**config.mk**
```make
export PLATFORM = asap7
export DESIGN_NAME = switch_responder
export DESIGN_NICKNAME = d
export VERILOG_FILES = /design/src/rtl/switch_responder_pkg.sv /design/src/rtl/switch_responder_debounce_bit.sv /design/src/rtl/switch_responder.sv
export SDC_FILE = /design/constraint.sdc
export NUM_CORES = 1
export LEC_CHECK = 0
export BUFFER_PORTS_ARGS = -buffer_cell BUFx2_ASAP7_75t_R
export CAP_MARGIN = 10
export CORE_ASPECT_RATIO = 0.9
export CORE_MARGIN = 0.75
export CORE_UTILIZATION = 55
export CORNER = TC
export DETAILED_ROUTE_END_ITERATION = 6
export PLACE_DENSITY = 0.73
export SYNTH_ARGS = -nofsm -noshare
export SYNTH_HDL_FRONTEND = slang
export SYNTH_SLANG_ARGS = --single-unit
```
**constraint.sdc**
```tcl
# times in ps, capacitances in fF
create_clock -name clock -period 380 [get_ports clock]
set_clock_uncertainty 5 [all_clocks]
set_input_delay 57 -clock clock [delete_from_list [all_inputs] [get_ports clock]]
set_output_delay 57 -clock clock [all_outputs]
set_load 5 [all_outputs]
```
**src/rtl/switch_responder_pkg.sv**
```systemverilog
// switch_responder_pkg: IO map constants shared by the LED and switch responders
package switch_responder_pkg;
  localparam int SW_WIDTH = 16;
  localparam logic [31:0] LED_BASE = 32'hFFFFFC60;
  localparam logic [31:0] SWITCH_BASE = 32'hFFFFFC70;
  localparam logic [1:0] SW_OFS_VAL = 2'b00;
  localparam logic [1:0] SW_OFS_FLAG = 2'b10;
  typedef logic [SW_WIDTH-1:0] sw_word_t;
endpackage

```
**src/rtl/switch_responder_debounce_bit.sv**
```systemverilog
// debounce_bit: two-flop synchroniser, stability counter and debounced flop for one switch
module debounce_bit #(
  parameter int DB_CYCLES = 20000,
  parameter int CNT_W = 15,
  parameter logic RST_BIT = 1'b0
) (
  input  logic clock,
  input  logic reset,
  input  logic pin_i,
  output logic deb_o,
  output logic chg_o
);
  localparam logic [CNT_W-1:0] LAST = CNT_W'(DB_CYCLES - 1);
  logic s1_q, s2_q, deb_q, deb_d;
  logic [CNT_W-1:0] cnt_q, cnt_d;
  assign chg_o = (s2_q != deb_q) && (cnt_q == LAST);
  assign deb_o = deb_q;
  always_comb begin
    cnt_d = (s2_q == deb_q || chg_o) ? '0 : cnt_q + 1'b1;
    deb_d = chg_o ? s2_q : deb_q;
  end
  always_ff @(posedge clock) begin
    if (reset) begin
      s1_q <= RST_BIT;
      s2_q <= RST_BIT;
      deb_q <= RST_BIT;
      cnt_q <= '0;
    end else begin
      s1_q <= pin_i;
      s2_q <= s1_q;
      deb_q <= deb_d;
      cnt_q <= cnt_d;
    end
  end
endmodule

```
**src/rtl/switch_responder.sv**
```systemverilog
// switch_responder: debounced switch bank with sticky read-to-clear change flags
module switch_responder
  import switch_responder_pkg::*;
#(
  parameter int DB_CYCLES = 20000,
  parameter int CNT_W = 15,
  parameter logic [15:0] RST_VAL = 16'h0000
) (
  input  logic        clock,
  input  logic        reset,
  input  logic        switchcs,
  input  logic [1:0]  switaddr,
  input  logic        switread,
  input  logic [15:0] switch_i,
  output logic [15:0] switchrdata
);
  sw_word_t deb, chg, flag_q, flag_d;
  logic rd, clr;
  for (genvar i = 0; i < SW_WIDTH; i++) begin : g_bit
    debounce_bit #(.DB_CYCLES(DB_CYCLES), .CNT_W(CNT_W), .RST_BIT(RST_VAL[i])) u_bit (
      .clock(clock),
      .reset(reset),
      .pin_i(switch_i[i]),
      .deb_o(deb[i]),
      .chg_o(chg[i])
    );
  end
  // a change landing on the clearing edge survives the clear
  always_comb begin
    rd = switchcs && switread;
    clr = rd && switaddr == SW_OFS_FLAG;
    flag_d = (clr ? '0 : flag_q) | chg;
    switchrdata = !rd ? '0 : switaddr == SW_OFS_VAL ? deb : switaddr == SW_OFS_FLAG ? flag_q : '0;
  end
  always_ff @(posedge clock) begin
    if (reset) flag_q <= '0;
    else flag_q <= flag_d;
  end
endmodule

```
==> impl_metrics.json, run 1 <==
{
  "ys_ff_latch": 304,
  "die_area_um2": 410,
  "cts_buffers": 37,
  "start_kind": "flip-flop",
  "leakage_nw": 187,
  "path_clk_slew_ps": 15,
  "drive_gt1_share_pct": 27.6,
  "drcViolationCount": 0,
  "fin_area_um2": 207,
  "ir_drop_mv": 2.74,
  "critPathMaxFanout": 14,
  "power.total_mw": 1.73,
  "syn_avg_cell_area_um2": 0.142,
  "syn_nets": 1384,
  "timing.final.crit_share_pct": 83.4,
  "grt_overflow": 0,
  "grt_pass1_wl_um": 4720,
  "placed_cells": 1478,
  "diodes": 0,
  "worst_slew_pin_slew_ps": 112,
  "ant_nets": 0,
  "first_pass_iters": 3,
  "hold_class": "in2reg",
  "dr_total_vias": 11700,
  "yosysSeqAreaShare_pct": 45.8,
  "cpMostUsedCell": "OR5x1",
  "period_needed_ps": 317,
  "area_delta_synth_final_pct": 7.03,
  "fin_util_pct": 59.8,
  "nets": 1442,
  "dpl.hpwl_um": 1880,
  "outcome": "completed",
  "yosysWarnings": 1,
  "rows": 65,
  "maxCapViolCount": 0,
  "place_congestion": 0.545,
  "io_pins": 38,
  "slowest_stage": "OR5x1",
  "slew_viol_final": 0,
  "power_density_nw_per_um2": 8370,
  "cts_tree": "done",
  "die_x_um": 21.3,
  "worstPathArrival_ps": 398,
  "synth_top_area_cell": "DFFHQNx1",
  "cts_max_level": 2,
  "setup_violations": 0,
  "tns_ps": 0,
  "design.core.area_um2": 346,
  "start_util_pct": 55.9,
  "netlist_area_um2": 193,
  "drt-total-wl_um": 2780,
  "slew_headroom_pct": 64.9,
  "netlist_instances": 1362,
  "hold_violations": 0,
  "yosys_most_used_dff": "DFFHQNx1",
  "yosysMostFrequentCell": "DFFHQNx1",
  "drtIter0Drc": 213,
  "gr-usage-all-layers_pct": 8.28,
  "synth-async-reset-ratio_pct": 0,
  "slowest_delay_ps": 73,
  "netlist_top_cells_count": "DFFHQNx1, AND3x1, NAND2x1",
  "cts-root-buf": "BUFx4",
  "synth_top_area_share_pct": 45.8,
  "rsz0062_at_grt": "no",
  "end_kind": "flip-flop",
  "synth_area_leaders": "DFFHQNx1, AND3x1, OAI21x1",
  "cts.sinks": 304,
  "fmax_mhz": 3160,
  "vias_per_cell": 7.45,
  "criticalPathCategory": "reg2reg",
  "grt_pass1_vias": 10800,
  "placed_area_um2": 196,
  "grt_max_degree": 31,
  "clk_path_buf_depth": 3,
  "ys_types": 29,
  "wire_per_inst_um": 1.78,
  "finalNonFillerCells": 1567,
  "clock_latency_ps": 93,
  "die_y_um": 19.3,
  "port-buffer-count": 37,
  "path_cells": "OR5x1, OR5x1, OA21x2, OA211x2",
  "worst-endpoint-required_ps": 461
}
-- cell usage in the layout (no fill, tap or decap), types with 18 or more instances in the layout --
cell      synthesis  final
XOR2x2           49     49
BUFx2            47     78
OR5x1            38     38
OR3x1           109    109
BUFx8             0     32
AND3x1          154    154
XNOR2x2          26     26
OAI21x1          87     87
NOR2x1           39     39
OAI22x1          23     23
OA211x2          18     18
AND4x1           22     22
AND2x2           84     84
NAND2x1         115    115
DFFHQNx1        304    304
OR2x2            61     61
OR4x1            59     59
INVx1            58     58
-- area by class of cell --
type	instances	area [um2]
clock inverters	2	0.146
well taps	130	3.79
clock buffers	54	8.33
repair buffers	78	5.98
fillers	1754	139
multi-input cells	941	97.6
flip-flops and latches	304	88.6
inverters	58	2.54
-- worst max-delay path, delay by kind of cell, from the launching register on --
kind / cells / cell delay [ps]
AO/OA/AOI/OAI: 2 / 96
flip-flops: 1 / 67
AND/OR/NAND/NOR: 2 / 141
-- per-layer routing --
metal	global-route usage [%]	routed length, um	part of all wire (%)	vias to the layer above
M3	16.4	1350	48	365
M4	1.76	166	6.0	83
M5	1.76	68	2.4	0
M6	0	0	0	0
M7	0	0	0	-
M2	20.3	1200	43	6337
M1	-	-	-	4891
-- report_power, final --
group | internal (mW) | switching, mW | total (mW)
sequential | 0.956 | 0.00512 | 0.961
combinational | 0.0194 | 0.0215 | 0.0410
clock | 0.413 | 0.318 | 0.731
-- repair_timing --
action                    in CTS  in global routing
setup buffers                  0                  0
hold endpoints to repair      22                  0
resized for setup              0                  0
hold buffers                  33                  0
-- through the flow --
stage / setup slack [ps] / hold slack (ps)
floorplan: 81.9 / 43.9
global placement: 72.7 / 44.1
detailed placement: 68.4 / 44.1
CTS: 64.2 / 2.24
global route: 50.8 / 0.523
finish: 63.1 / 6.48
-- kinds of logic after synthesis --
family / synth area share [%]
xor+xnor: 6.22
compound gates: 10.8
flops: 45.8
buf+inv: 3.72
simple gates: 33.5
-- sequential cells by signal, indices dropped and copies added (netlist names) --
register	flops
g_bit.u_bit.cnt_q	240
g_bit.u_bit.s2_q	16
g_bit.u_bit.s1_q	16
g_bit.u_bit.deb_o	16
flag_q	16
-- path summary, 6_finish.rpt --
kind	slack (ps)	cells after the start	startpoint	to
max	63	4	g_bit[13].u_bit.cnt_q[0]	g_bit[13].u_bit.cnt_q[13]
min	6	3	reset	flag_q[14]
max reg2reg	63	4	g_bit[13].u_bit.cnt_q[0]	g_bit[13].u_bit.cnt_q[13]
min reg2reg	40	1	g_bit[1].u_bit.s1_q	g_bit[1].u_bit.s2_q
(Power assumes the default switching activity.)
==> inputs of run 2 (changes only) <==
ABC_AREA = 1   (was default)
PLACE_DENSITY = 0.75   (was 0.73)
clock period = 265 ps   (was 380 ps; I/O delays follow)
==> run 2 against run 1 <==
  * Worst setup slack got worse by 60 ps
  * Register-to-register slack got worse by 52 ps
  * Global-route usage decreased by 0.32 points
  * Critical path depth decreased by 1
  * Die area increased by 20%
  * Flip-flop and latch count unchanged
  * Worst hold slack got worse by 0.29 ps
  * Via count increased by 14%
  * Non-clock buffer count increased by 106
  * Final area increased by 26%
  * Total power increased by 46%
==> impl_metrics.json, run 2 <==
{
  "yosysMostFrequentCell": "NOR2x1",
  "netlist_instances": 1716,
  "drcViolationCount": 0,
  "worst-endpoint-required_ps": 220,
  "yosysSeqAreaShare_pct": 37.6,
  "clk_path_buf_depth": 3,
  "diodes": 0,
  "io_pins": 38,
  "start_kind": "flip-flop",
  "ys_ff_latch": 304,
  "slew_viol_final": 0,
  "die_area_um2": 493,
  "drive_gt1_share_pct": 26.8,
  "rsz0062_at_grt": "yes",
  "final_common_cell": "NOR2x1",
  "wire_per_inst_um": 1.56,
  "path_clk_slew_ps": 17,
  "hold_violations": 0,
  "dpl.hpwl_um": 2330,
  "outcome": "completed",
  "syn_avg_cell_area_um2": 0.137,
  "clock_latency_ps": 87,
  "period_needed_ps": 261,
  "nets": 1914,
  "gr-usage-all-layers_pct": 7.96,
  "drtIter0Drc": 243,
  "start_util_pct": 55.7,
  "synth_top_area_cell": "DFFHQNx1",
  "grt_overflow": 0,
  "grt_pass1_vias": 12900,
  "netlist_top_cells_count": "NOR2x1, DFFHQNx1, INVx1",
  "power_density_nw_per_um2": 9740,
  "dr_total_vias": 13300,
  "vias_per_cell": 6.47,
  "worstPathArrival_ps": 217,
  "placed_area_um2": 245,
  "ir_drop_mv": 10.9,
  "fmax_mhz": 3820,
  "ant_nets": 0,
  "power.total_mw": 2.53,
  "final_cell_mix": "NOR2x1, DFFHQNx1, INVx1",
  "criticalPathCategory": "reg2out",
  "synth-async-reset-ratio_pct": 0,
  "slew_headroom_pct": 70.7,
  "leakage_nw": 229,
  "fillCellCount": 2057,
  "timing.final.crit_share_pct": 98.7,
  "critPathMaxFanout": 2,
  "cts.sinks": 304,
  "cts_tree": "done",
  "netlist_area_um2": 235,
  "drt-total-wl_um": 3190,
  "cts-root-buf": "BUFx8",
  "setup_violations": 0,
  "synth_top_area_share_pct": 37.6,
  "die_y_um": 21.1,
  "rows": 72,
  "synth_area_leaders": "DFFHQNx1, NOR2x1, NAND3x1",
  "hold_class": "in2reg",
  "grt_max_degree": 27,
  "worst_slew_pin_slew_ps": 93.8,
  "cts_buffers": 18,
  "die_x_um": 23.3,
  "fin_area_um2": 260,
  "yosysWarnings": 1,
  "end_kind": "output pin",
  "grt_pass1_wl_um": 5510,
  "ys_types": 28,
  "largest_register_ffs": 240,
  "design.core.area_um2": 423,
  "cts_max_level": 1,
  "maxCapViolCount": 0,
  "first_pass_iters": 4,
  "top_register": "g_bit.u_bit.cnt_q",
  "port-buffer-count": 37,
  "syn_nets": 1738,
  "yosys_most_used_dff": "DFFHQNx1",
  "area_delta_synth_final_pct": 10.4,
  "place_congestion": 0.540
}
[run 2: cell count changes in the layout (fill, tap and decap cells not counted), sizes merged, moves of 87 or more]
cell | previous run | this run
AND3 | 159 | 51
NOR2 | 39 | 362
AOI21 | 10 | 97
INV | 60 | 209
NAND3 | 0 | 136
OR3 | 109 | 17
[run 2: metal layers]
layer	up-vias	global-route usage, %	wire length (um)	share of wire (%)
M6	0	0	0	0
M5	0	1.15	62	1.9
M2	7205	19.6	1400	44
M1	5748	-	-	-
M7	-	0	0	0
M3	250	16.5	1600	50
M4	51	1.30	120	3.8
[run 2: critical path, stage by stage (launching register included)]
cell,delay (ps)
DFFHQNx1,56
INVx1,16
AO22x1,31
BUFx3,26
[run 2: final timing paths]
check,start,endpoint,slack (ps),cells after the start
max reg2reg,g_bit[5].u_bit.deb_o,g_bit[5].u_bit.cnt_q[11],11,9
min reg2reg,g_bit[5].u_bit.s1_q,g_bit[5].u_bit.s2_q,37,1
max,g_bit[0].u_bit.deb_o,switchrdata[0],4,3
min,switch_i[6],g_bit[6].u_bit.s1_q,6,4
[run 2: layout make-up]
class                   count  area (um2)  area share [%]
clock buffers              27        7.26            2.79
clock inverters             5       0.787           0.303
well taps                 144        4.20            1.62
inverters                 205        9.13            3.51
multi-input cells        1179         134            51.6
flip-flops and latches    304        88.6            34.1
repair buffers            184        15.7            6.04
[run 2: repair_timing]
| action | in CTS | in global routing |
|---|---|---|
| hold buffers | 46 | 3 |
| endpoints found under the setup margin | 13 | 17 |
| setup buffers | 14 | 15 |
| gates cloned | 0 | 1 |
| endpoints found under the hold margin | 46 | 5 |
| pin swaps | 0 | 2 |
| gates resized for setup | 11 | 15 |
[run 2: logic make-up (layout without fill, tap and decap cells)]
kind of cell	after synthesis	after routing	share of synthesized area (%)
AOI/OAI and AO/OA	222	222	10.4
xor gates and xnor gates	151	151	10.3
buffers and inverters	234	421	5.42
DFF	304	304	37.6
and+or+nand+nor	805	806	36.3
[run 2: metrics by stage]
stage	utilization, %	std cells	setup TNS (ps)	worst slack [ps]	hold WS, ps
after floorplan	-	1716	0	13.6	41.8
after global placement	58.0	1937	0	16.7	43.9
after detailed placement	58.0	1937	0	13.7	44.4
after CTS	61.0	2029	0	0.167	0.0816
after global routing	61.4	2048	-20.7	-6.74	2.67
final	61.4	2048	0	3.55	6.19
[run 2: where the power goes]
group	leakage, nW	internal [mW]	switching, mW
combinational	150	0.0360	0.0426
clock	12.0	0.589	0.490
sequential	66.7	1.37	0.00669
==> inputs of run 3 (changes only) <==
BUFFER_PORTS_ARGS = default   (was -buffer_cell BUFx2_ASAP7_75t_R)
DONT_BUFFER_PORTS = 1   (was default)
==> run 3 against run 2 <==
  * Worst hold slack lost 1.7 ps
  * Flip-flop and latch count is the same
  * Global-route usage rose by 0.074 points
  * Critical path depth increased by 2
  * Maximum frequency rose by 2.0%
  * Register-to-register slack lost 3 ps
  * Final area fell by 1.9%
  * Wire length down 0.22%
  * Largest cell class unchanged
  * Highest routed layer unchanged
==> impl_metrics.json, run 3 (synthesis results as in run 2) <==
{
  "outcome": "completed",
  "slew_viol_final": 0,
  "place_congestion": 0.545,
  "placed_area_um2": 243,
  "cts-root-buf": "BUFx8",
  "setup_violations": 0,
  "grt_max_degree": 57,
  "fin_ws_ps": 8.76,
  "area_delta_synth_final_pct": 8.31,
  "hold_violations": 0,
  "fin_util_pct": 60.3,
  "cts_tree": "done",
  "start_kind": "flip-flop",
  "ir_drop_mv": 7.69,
  "clock_latency_ps": 86,
  "gr-usage-all-layers_pct": 8.03,
  "dr_total_vias": 13000,
  "final_cell_mix": "NOR2x1, DFFHQNx1, INVx1",
  "worst-endpoint-required_ps": 328,
  "fmax_mhz": 3900,
  "drcViolationCount": 0,
  "maxCapViolCount": 0,
  "grt_pass1_wl_um": 5540,
  "final_common_cell": "NOR2x1",
  "drive_gt1_share_pct": 24.5,
  "port-buffer-count": 0,
  "end_kind": "flip-flop",
  "tns_ps": 0,
  "rsz0062_at_grt": "no",
  "holdWs_ps": 4.49,
  "first_pass_iters": 6,
  "path_clk_slew_ps": 18,
  "period_needed_ps": 256,
  "fin_area_um2": 255,
  "die_x_um": 23.3,
  "die_area_um2": 493,
  "io_pins": 38,
  "timing.final.crit_share_pct": 96.7,
  "power.total_mw": 2.52,
  "design.core.area_um2": 423,
  "pre_cts_slack_ps": 10.5,
  "grt_pass1_vias": 12900,
  "wire_per_inst_um": 1.60,
  "power_density_nw_per_um2": 9870,
  "start_util_pct": 55.7,
  "drtIter0Drc": 201,
  "drt-total-wl_um": 3180,
  "hold_class": "in2reg",
  "ant_nets": 0,
  "leakage_nw": 220,
  "fillCellCount": 1993,
  "slew_headroom_pct": 53.9,
  "finalNonFillerCells": 1994,
  "worstPathArrival_ps": 320,
  "cts_buffers": 17,
  "diodes": 0,
  "clk_path_buf_depth": 3,
  "worst_slew_pin_slew_ps": 147,
  "nets": 1862,
  "die_y_um": 21.1,
  "criticalPathCategory": "reg2reg",
  "largest_register_ffs": 240,
  "dpl.hpwl_um": 2290,
  "vias_per_cell": 6.54,
  "critPathMaxFanout": 9,
  "cts.sinks": 304,
  "top_register": "g_bit.u_bit.cnt_q",
  "cts_max_level": 1,
  "placed_cells": 1902,
  "rows": 72,
  "grt_overflow": 0
}
run 3: routing by layer:
metal / up-vias / GRT usage (%) / wire (um) / share of wire [%]
M7: - / 0 / 0 / 0
M6: 0 / 0 / 0 / 0
M5: 0 / 1.06 / 57 / 1.8
M4: 44 / 1.59 / 163 / 5.1
M3: 277 / 16.9 / 1600 / 50
M2: 7077 / 19.3 / 1360 / 43
M1: 5643 / - / - / -
run 3: report_power, final:
group	internal (mW)	total (mW)	switching [mW]
combinational	0.0338	0.0757	0.0418
clock	0.598	1.07	0.470
sequential	1.37	1.37	0.00663
total	2.00	2.52	0.519
run 3: what timing repair did:
item	in CTS	in global routing
endpoints found under the hold margin	75	0
setup buffers	0	1
hold buffers	62	0
setup endpoints to repair	0	9
run 3: cell type report:
class / instances / area [um2] / share of cell area, %
Clock buffer: 25 / 7.32 / 2.87
Timing Repair Buffer: 134 / 11.4 / 4.46
Inverter: 205 / 9.03 / 3.54
Tap cell: 144 / 4.20 / 1.65
Clock inverter: 4 / 0.321 / 0.126
Multi-Input combinational cell: 1178 / 134 / 52.6
Sequential cell: 304 / 88.6 / 34.8
run 3: critical path, cell delays in order (launching register included):
cell	delay (ps)
DFFHQNx1	64
NOR2x1	31
NAND3x1	47
NOR2x2	41
XOR2x2	39
NOR2x1	11
run 3: final timing paths:
check	startpoint	to	slack (ps)	cells after the start
max	g_bit[5].u_bit.cnt_q[2]	g_bit[5].u_bit.cnt_q[10]	9	5
max reg2reg	g_bit[5].u_bit.cnt_q[2]	g_bit[5].u_bit.cnt_q[10]	9	5
min reg2reg	g_bit[5].u_bit.s1_q	g_bit[5].u_bit.s2_q	36	1
min	switch_i[6]	g_bit[6].u_bit.s1_q	4	4
